$ cat config.mk
export PLATFORM = asap7
export DESIGN_NAME = uart_rx_out_fifo
export DESIGN_NICKNAME = d
export VERILOG_FILES = /design/src/rtl/uart_rx_out_fifo.sv
export SDC_FILE = /design/constraint.sdc
export NUM_CORES = 1
export LEC_CHECK = 0
export ABC_AREA = 0
export BUFFER_PORTS_ARGS = -buffer_cell BUFx2_ASAP7_75t_R
export CORE_MARGIN = 1
export CORE_UTILIZATION = 35
export CORNER = TC
export DETAILED_ROUTE_END_ITERATION = 8
export GPL_ROUTABILITY_DRIVEN = 0
export MAX_ROUTING_LAYER = M5
export PLACE_DENSITY = 0.62
export SLEW_MARGIN = 15
export SYNTH_ARGS = -nofsm -noshare
export SYNTH_HDL_FRONTEND = slang
export SYNTH_SLANG_ARGS = --single-unit
export TNS_END_PERCENT = 1
$ cat constraint.sdc
# times in ps, capacitances in fF
create_clock -name clk_i -period 496 [get_ports clk_i]
set_input_delay 99.2 -clock clk_i [delete_from_list [all_inputs] [get_ports clk_i]]
set_output_delay 99.2 -clock clk_i [all_outputs]
set_load 5 [all_outputs]
$ cat src/rtl/uart_rx_out_fifo.sv
// ============================================================================
// uart_rx_out_fifo : first-word-fall-through output queue for a UART receiver.
// Optional macro UART_RX_FIFO_ERR_TAG_EN stores a frame-error tag per entry.
// Revision: 1.0
// ============================================================================
`default_nettype none

module uart_rx_out_fifo #(
  parameter int DATA_W = 8,
  parameter int DEPTH  = 4
) (
  input  logic                       clk_i,
  input  logic                       rst_i,
  input  logic [DATA_W-1:0]          shift_reg_data_i,
  input  logic                       load_i,
  input  logic                       frame_err_i,
  input  logic                       data_ready_i,
  input  logic                       clear_overrun_i,
  output logic [DATA_W-1:0]          data_o,
  output logic                       data_o_valid,
  output logic                       err_o,
  output logic [$clog2(DEPTH):0]     level_o,
  output logic                       full_o,
  output logic                       empty_o,
  output logic                       overrun_o
);

  localparam int PTR_W = $clog2(DEPTH);
  localparam int LVL_W = PTR_W + 1;
  localparam logic [LVL_W-1:0] LVL_DEPTH = LVL_W'(DEPTH);
  localparam logic [LVL_W-1:0] LVL_ONE   = LVL_W'(1);
  localparam logic [PTR_W-1:0] PTR_ONE   = PTR_W'(1);

`ifdef UART_RX_FIFO_ERR_TAG_EN
  localparam int ENTRY_W = DATA_W + 1;
`else
  localparam int ENTRY_W = DATA_W;
`endif

  logic [ENTRY_W-1:0] mem [DEPTH];
  logic [PTR_W-1:0]   wr_ptr;
  logic [PTR_W-1:0]   rd_ptr;
  logic [LVL_W-1:0]   level;
  logic               overrun;

  logic               full;
  logic               empty;
  logic               pop;
  logic               push;
  logic               drop;
  logic [ENTRY_W-1:0] wr_entry;
  logic [ENTRY_W-1:0] head_entry;

  assign full  = (level == LVL_DEPTH);
  assign empty = (level == '0);

  // A same-cycle pop frees the slot, so a push into a full queue is still accepted.
  assign pop  = !empty && data_ready_i;
  assign push = load_i && (!full || pop);
  assign drop = load_i && full && !pop;

`ifdef UART_RX_FIFO_ERR_TAG_EN
  assign wr_entry = {frame_err_i, shift_reg_data_i};
`else
  assign wr_entry = shift_reg_data_i;
  logic unused_frame_err;
  assign unused_frame_err = frame_err_i;
`endif

  // Storage is not reset; empty gating keeps stale contents off the outputs.
  always_ff @(posedge clk_i) begin
    if (push) begin
      mem[wr_ptr] <= wr_entry;
    end
  end

  always_ff @(posedge clk_i or posedge rst_i) begin
    if (rst_i) begin
      wr_ptr  <= '0;
      rd_ptr  <= '0;
      level   <= '0;
      overrun <= 1'b0;
    end else begin
      if (push) begin
        wr_ptr <= wr_ptr + PTR_ONE;
      end
      if (pop) begin
        rd_ptr <= rd_ptr + PTR_ONE;
      end
      case ({push, pop})
        2'b10:   level <= level + LVL_ONE;
        2'b01:   level <= level - LVL_ONE;
        default: level <= level;
      endcase
      if (drop) begin
        overrun <= 1'b1;
      end else if (clear_overrun_i) begin
        overrun <= 1'b0;
      end
    end
  end

  assign head_entry = mem[rd_ptr];

  always_comb begin
    data_o = '0;
    err_o  = 1'b0;
    if (!empty) begin
      data_o = head_entry[DATA_W-1:0];
`ifdef UART_RX_FIFO_ERR_TAG_EN
      err_o  = head_entry[DATA_W];
`endif
    end
  end

  assign data_o_valid = !empty;
  assign level_o      = level;
  assign full_o       = full;
  assign empty_o      = empty;
  assign overrun_o    = overrun;

endmodule

`default_nettype wire

==> out/results.ini, run 1 <==
[global_route]
use_m4 = 0.0167
busiest_layer = M2
grt_use_m2 = 0.121
grt_first_pass_wirelength_um = 824
use_m3 = 0.0994
track_usage = 0.0682
grt_max_degree = 34
grt-ovfl-total = 0
first_global_vias = 1751

[synthesis]
synth-adder-area-share = 0
yosysSeqAreaShare = 0.422
synth.area.top_cells = DFFHQNx1 (32%), NAND2x1 (11%), DFFASRHQNx1 (10%)
synth_comb_area_leader = compound AO/OA/AOI/OAI gates
synth_flop_cell = DFFHQNx1
synth.distinct_cells = 27
yosys.area_share.simple = 0.210
synth_top_area_frac = 0.318
async_flop_share = 0.200
synth_cells = 227
synth.cell_area_sq_um = 29.3
yosysWarnings = 1
yosys.area.top_type = DFFHQNx1
synth-compound-area-share = 0.244
avgSynthCellArea_sq_um = 0.129
synth.ff_latch_count = 40
synth_xor_area_frac = 0.0273

[sta]
skew_ps = 4.17
whs_ps = 52.0
fin_tns_setup_ps = 0
slew_headroom = 0.520
post-route-period-util = 0.802
fin_crit_ps = 398
max_freq_ghz = 2.51
hold_viol_final = 0
setup_viol = 0
slew_viol_final = 0
rsz0062_at_grt = no
worst_slew_pin_slew_ps = 154

[clock_network]
clk-insertion-delay-late_ps = 53
clk_pin_slew_worst_paths_ps = 35
cts_buffer_depth = 2
cts_inserted_buffers = 5
root_buffer = BUFx2
clock-sinks = 40
cts_resized = 0
cts_tree = done
h-tree-depth = 2
cts_hold_buf = 0
cts_setup_buffers = 0

[place]
dp_hpwl_um = 339
port_buffers = 27

[power]
clockPowerShare = 0.121
pwr_density_cell_nw_per_um2 = 17400
swShare = 0.383
leakage_nw = 25.1
switchingPower_mw = 0.221
comb_power_share = 0.514
worst_ir_drop_vdd_uv = 4560
internal-power_mw = 0.355
p_seq_frac = 0.365

[outcome]
outcome = finished, final reports clean

[floorplan]
die_w_um = 11.2
io_pins = 30
coreArea_sq_um = 81.3
initial_core_util = 0.361
rows = 33
fp.dieH_um = 11.2
die_area_sq_um = 124

[layout]
layout-drive-gt1-share = 0.388
insertedDiodeCount = 0
syn_to_final_growth_pct = 13.1
fin_nets = 269

[route]
vias = 1929
drcViolationCount = 0
first_pass_iters = 3
wl_m3_um = 240
wirelength_um = 517
wl_per_cell_um = 1.61
ant_nets = 0
wirelength_m2_um = 234
m4_length_um = 23
dr.first_iter.drc_count = 53
viasPerCell = 6.01

[setup_path]
start_kind = flip-flop
cp_max_fo = 10
critPathKind = flip-flop to primary output
worstPathRequired_ps = 397
arrival_ps = 299
crit_path_end_kind = primary output

[hold_path]
min_path_type = input port to asynchronous set/reset pin

[flow_run]
max_cap_viol_count = 0

logic make-up after synthesis:
group,after synthesis
and+or+nand+nor,70
AOI/OAI and AO/OA,67
buffers and inverters,43
DFF,40
xor gates and xnor gates,5
other,2
registers in the layout, indices dropped and copies added, names as in the netlist:
signal	flops
overrun_o	1
wr_ptr	2
level_o	3
rd_ptr	2
mem	32
power groups by stage:
stage,clock network (mW),logic [mW],registers (mW)
floorplan,0,0.268,0.206
global placement,0,0.296,0.216
detailed placement,0,0.297,0.216
CTS,0.0712,0.298,0.211
global route,0.0740,0.310,0.214
finish,0.0700,0.296,0.210
cell type report:
cell class / count / area, sq um
fillers: 429 / 48.2
clock buffers: 7 / 1.01
tie cells: 9 / 0.394
inverters: 29 / 1.28
multi-input cells: 142 / 14.1
repair buffers: 28 / 2.06
flip-flops and latches: 40 / 12.4
well taps: 66 / 1.92
cells in the final DEF, fill, tap and decap left out, types with 2 or more instances in the layout:
| master | instances |
|---|---|
| NAND2x1 | 37 |
| OR2x2 | 2 |
| AND3x1 | 21 |
| OA21x2 | 26 |
| DFFHQNx1 | 32 |
| AO21x1 | 9 |
| AO21x2 | 9 |
| BUFx2 | 32 |
| OA211x2 | 18 |
| AND2x2 | 2 |
| AO32x1 | 2 |
| TIEHIx1 | 8 |
| NOR2x1 | 3 |
| INVx1 | 28 |
| XNOR2x2 | 5 |
| DFFASRHQNx1 | 8 |
| OR3x1 | 3 |
Yosys cell counts, types with 2 or more instances:
master	count
BUFx2	8
OR3x1	3
AO32x1	2
AND2x2	2
AND3x1	21
NOR2x1	3
OA21x2	26
DFFASRHQNx1	8
NAND2x1	37
AO21x1	9
BUFx6f	3
OA211x2	18
XNOR2x2	5
OR2x2	2
BUFx3	2
AO21x2	9
DFFHQNx1	32
INVx1	28
metrics by stage:
| step | util | worst slack [ps] | power (mW) | cells | cell area, sq um |
|---|---|---|---|---|---|
| global route | 0.408 | 81.3 | 0.598 | 321 | 33.2 |
| CTS | 0.408 | 92.9 | 0.581 | 321 | 33.2 |
| detailed placement | 0.395 | 159 | 0.513 | 314 | 32.1 |
| finish | 0.408 | 98.0 | 0.577 | 321 | 33.2 |
| global placement | 0.395 | 158 | 0.512 | 314 | 32.1 |
| floorplan | - | 189 | 0.474 | 234 | 29.6 |
worst paths after layout:
path,startpoint,to,slack [ps],cells past startpoint
max reg2reg,level_o[2],mem[1][1],208,4
min reg2reg,mem[3][0],mem[3][0],64,2
min,rst_i,level_o[1],52,2
max in group asynchronous,rst_i,wr_ptr[0],423,2
max,rd_ptr[1],data_o[7],98,4
min in group clk_i,clear_overrun_i,overrun_o,62,3
worst max-delay path: stages, from the launching register on:
cell	delay (ps)
DFFASRHQNx1	95
INVx1	44
OA211x2	53
OA21x2	25
BUFx2	27
routing by layer:
layer / up-vias / share of wire
M7: - / 0
M6: 0 / 0
M5: 0 / 0.035
M4: 20 / 0.044
M3: 75 / 0.46
M2: 1034 / 0.45
M1: 800 / -
No activity file was read; power rests on OpenSTA's default activity.
==> run 2, diff against run 1 <==
- clock period: 496 -> 380 ps (I/O delays scaled with it)
==> run 2 against run 1 <==
Net effect:
- flip-flop and latch count did not move
- non-clock buffer count rose by 2
- clock-buffer cell count rose by 1
- global-route usage rose by 0.12 points
- sequential power rose by 26%
- final area rose by 1.8%
- first-iteration DRC count rose by 15%
- final cell count rose by 0.93%
- wire length rose by 1.2%
- critical path depth rose by 1
- via count rose by 2.3%
- clock skew rose by 0.76 ps
==> out/results.ini, run 2 (synthesized netlist as in run 1, its figures left out) <==
[floorplan]
coreArea_sq_um = 81.3
die_w_um = 11.2
io_pins = 30
rows = 33
die_area_sq_um = 124
fp.dieH_um = 11.2
initial_core_util = 0.361

[hold_path]
min_path_type = input port to asynchronous set/reset pin

[clock_network]
clk_pin_slew_worst_paths_ps = 39
cts_hold_buf = 0
clk-insertion-delay-late_ps = 55
root_buffer = BUFx2
cts_resized = 0
cts_inserted_buffers = 5
clock-sinks = 40
cts_buffer_depth = 2
h-tree-depth = 2
cts_setup_buffers = 0
cts_tree = done

[setup_path]
worstPathRequired_ps = 304
start_kind = flip-flop
crit_path_end_kind = primary output
critPathKind = flip-flop to primary output
arrival_ps = 280
cp_max_fo = 33

[route]
wl_per_cell_um = 1.61
first_pass_iters = 2
wirelength_um = 523
ant_nets = 0
m4_length_um = 36
drcViolationCount = 0
viasPerCell = 6.09
dr.first_iter.drc_count = 61
vias = 1973
wl_m3_um = 241
wirelength_m2_um = 226

[global_route]
grt-ovfl-total = 0
grt_first_pass_wirelength_um = 838
busiest_layer = M2
use_m4 = 0.0193
track_usage = 0.0694
first_global_vias = 1787
use_m3 = 0.100
grt_use_m2 = 0.122
grt_max_degree = 34

[layout]
largest_register_ffs = 32
fin_nets = 271
regMostFlops = mem
regArea_sq_um = 12.4
nFillCells = 453
insertedDiodeCount = 0
layout-drive-gt1-share = 0.399
multiInputGateArea_sq_um = 14.2
layout_commonest_cell = NAND2x1
syn_to_final_growth_pct = 15.1
layout_common_cells = NAND2x1 (36), BUFx2 (32), DFFHQNx1 (32)

[sta]
post-route-period-util = 0.937
slew_viol_final = 0
fin_crit_ps = 356
max_freq_ghz = 2.81
fin_tns_setup_ps = 0
setup_slack_ps = 23.9
hold_viol_final = 0
setup_viol = 0
worst_slew_pin_slew_ps = 156
skew_ps = 4.93
slew_headroom = 0.514
rsz0062_at_grt = no

[power]
worst_ir_drop_vdd_uv = 4460
leakage_nw = 25.9
pwr_density_cell_nw_per_um2 = 23200

[outcome]
outcome = finished, final reports clean

[place]
port_buffers = 27
dp_hpwl_um = 343
pre_cts_slack_ps = 71.6

[flow_run]
max_cap_viol_count = 0

==> run 2: cell types whose count changed in the layout (fill, tap and decap cells not counted) <==
| cell | previous run | this run |
|---|---|---|
| BUFx3 | 1 | 3 |
| BUFx10 | 1 | 0 |
| BUFx24 | 1 | 2 |
| BUFx4f | 0 | 1 |
| NAND2x1 | 37 | 36 |
| NAND2x2 | 0 | 1 |
==> run 2: through the flow <==
stage | instance area [sq um] | hold slack [ps] | total power [mW] | instances | util
finish | 33.7 | 27.0 | 0.782 | 324 | 0.415
global route | 33.7 | 25.6 | 0.810 | 324 | 0.415
CTS | 33.7 | 26.0 | 0.786 | 324 | 0.414
detailed placement | 32.3 | 64.8 | 0.674 | 316 | 0.398
global placement | 32.3 | 65.1 | 0.673 | 316 | 0.398
floorplan | 29.6 | 63.6 | 0.619 | 234 | -
==> run 2: power by group <==
group / internal [mW] / switching [mW] / total, mW
clock network: 0.0702 / 0.0449 / 0.115
registers: 0.227 / 0.0377 / 0.264
logic: 0.191 / 0.212 / 0.403
==> run 2: worst max-delay path, stage by stage (launching register included) <==
cell	delay (ps)
DFFASRHQNx1	61
BUFx3	54
NAND2x1	15
OA211x2	38
OA21x2	24
BUFx2	27
==> run 2: worst paths after layout <==
check                           startpoint         to  slack (ps)  depth (start not counted)
max in group asynchronous            rst_i  rd_ptr[1]         330                          2
min reg2reg                      mem[3][1]  mem[3][1]          63                          2
max                              rd_ptr[0]  data_o[0]          24                          5
min                                  rst_i  overrun_o          27                          2
min in group clk_i         clear_overrun_i  overrun_o          36                          3
max reg2reg                     level_o[2]  mem[1][7]          89                          4
==> run 2: layout make-up <==
cell class / count / area share
tap: 66 / 0.0570
multi-input combinational: 142 / 0.420
sequential: 40 / 0.366
clock buffer: 8 / 0.0402
inverter: 29 / 0.0380
tie: 9 / 0.0117
timing repair buffer: 30 / 0.0661
==> run 2: layer usage <==
layer,share of wire,vias up
M1,-,805
M2,0.43,1074
M3,0.46,74
M4,0.069,20
M5,0.034,0
M6,0,0
M7,0,-
==> run 3, diff against run 2 <==
- CORE_UTILIZATION: 35 -> 40
- PLACE_DENSITY: 0.62 -> 0.68
==> run 3 against run 2 <==
Net effect:
- final cell count shrank 1.2%
- register-to-register slack about the same
- first-iteration DRC count up 25%
- sequential power is essentially flat
- highest routed layer unchanged
- clock skew about the same
- via count shrank 0.81%
- flip-flop and latch count did not move
- sequential share of layout area rose by 0.91 points
- critical path depth unchanged
- fmax is 2.2% lower
==> out/results.ini, run 3 (synthesized netlist as in run 1, its figures left out) <==
[setup_path]
r2r_start = level_o[2]
critPathKind = flip-flop to primary output
cp_max_fo = 33
worstPathRequired_ps = 304
start_kind = flip-flop
crit_path_end_kind = primary output
arrival_ps = 288
reg2reg_slack_ps = 88
r2r_cells = 4
reg2reg_to = mem[1][5]

[power]
clockPowerShare = 0.090
pwr_density_cell_nw_per_um2 = 22200
internal-power_mw = 0.438
switchingPower_mw = 0.294
leakage_nw = 24.7
comb_power_share = 0.549
p_seq_frac = 0.361
worst_ir_drop_vdd_uv = 3970
swShare = 0.401
finalPower_mw = 0.732

[sta]
fin_crit_ps = 364
slew_headroom = 0.538
hold_viol_final = 0
max_freq_ghz = 2.75
rsz0062_at_grt = no
slew_viol_final = 0
fin_tns_setup_ps = 0
setup_viol = 0
worst_slew_pin_slew_ps = 148
skew_ps = 4.93
post-route-period-util = 0.959

[layout]
regMostFlops = mem
layout_common_cells = NAND2x1 (36), BUFx2 (32), DFFHQNx1 (32)
fin_nets = 271
layout-drive-gt1-share = 0.399
largest_register_ffs = 32
syn_to_final_growth_pct = 12.3
layout_commonest_cell = NAND2x1
nFillCells = 394
insertedDiodeCount = 0

[place]
port_buffers = 27
dp_hpwl_um = 337

[clock_network]
root_buffer = BUFx2
cts_tree = done
cts_buffer_depth = 2
cts_hold_buf = 0
cts_inserted_buffers = 5
clk-insertion-delay-late_ps = 55
cts_setup_buffers = 0
clk_pin_slew_worst_paths_ps = 39
clock-sinks = 40
h-tree-depth = 2

[route]
drcViolationCount = 0
first_pass_iters = 3
dr.first_iter.drc_count = 76
wirelength_um = 505
ant_nets = 0
wl_per_cell_um = 1.58
viasPerCell = 6.12
vias = 1957

[floorplan]
io_pins = 30
coreArea_sq_um = 71.4
rows = 31
die_area_sq_um = 112
fp.dieH_um = 10.6
die_w_um = 10.6
initial_core_util = 0.411

[global_route]
first_global_vias = 1780
grt_max_degree = 34
grt-ovfl-total = 0
grt_first_pass_wirelength_um = 813
track_usage = 0.0753

[outcome]
outcome = finished, final reports clean

[hold_path]
min_path_type = input port to asynchronous set/reset pin

[flow_run]
max_cap_viol_count = 0

-- run 3: power by group through the flow --
stage | Clock (mW) | Sequential [mW] | Combinational [mW]
CTS | 0.0667 | 0.264 | 0.404
floorplan | 0 | 0.269 | 0.349
global placement | 0 | 0.270 | 0.401
global route | 0.0704 | 0.268 | 0.421
finish | 0.0660 | 0.264 | 0.402
detailed placement | 0 | 0.270 | 0.403
-- run 3: layout make-up --
class	count	area, sq um	area share
repair buffers	30	2.23	0.0678
flip-flops and latches	40	12.4	0.376
tie cells	9	0.394	0.0120
multi-input cells	142	14.2	0.431
well taps	62	1.81	0.0549
inverters	29	1.28	0.0390
clock buffers	6	0.481	0.0146
clock inverters	2	0.175	0.00531
-- run 3: how the worst max path moves through the flow --
stage,start,endpoint,slack (ps),depth (start not counted)
after floorplan,level_o[0],data_o[0],97,4
after CTS,level_o[0],data_o[7],5,4
after global routing,rd_ptr[0],data_o[6],7,5
after global placement,level_o[0],data_o[7],75,4
after detailed placement,level_o[0],data_o[7],74,4
final,rd_ptr[0],data_o[6],16,5
-- run 3: critical path, stage by stage, from the launching register on --
cell and delay (ps):
DFFASRHQNx1 62, BUFx3 51, NAND2x1 16, OA211x2 39, OA21x2 25, BUFx2 27
-- run 3: metrics by stage --
step | instance area (sq um) | worst slack, ps | cells | util | hold WS (ps)
final | 32.9 | 15.8 | 320 | 0.461 | 26.4
after global routing | 32.9 | 6.70 | 320 | 0.461 | 24.3
after CTS | 32.9 | 4.80 | 320 | 0.460 | 25.7
after detailed placement | 32.2 | 74.5 | 312 | 0.451 | 65.2
after global placement | 32.2 | 75.0 | 312 | 0.451 | 64.9
after floorplan | 29.6 | 96.6 | 234 | - | 63.6
-- run 3: per-layer routing --
metal | GRT usage | wire length, um | vias up
M1 | - | - | 805
M5 | 0.0217 | 19 | 0
M4 | 0.0201 | 37 | 19
M6 | - | 0 | 0
M7 | - | 0 | -
M3 | 0.109 | 234 | 87
M2 | 0.132 | 213 | 1046
-- run 3: timing repair --
item,CTS,global route
gates resized for setup,0,1
setup endpoints to repair,0,8
endpoints found under the hold margin,0,0
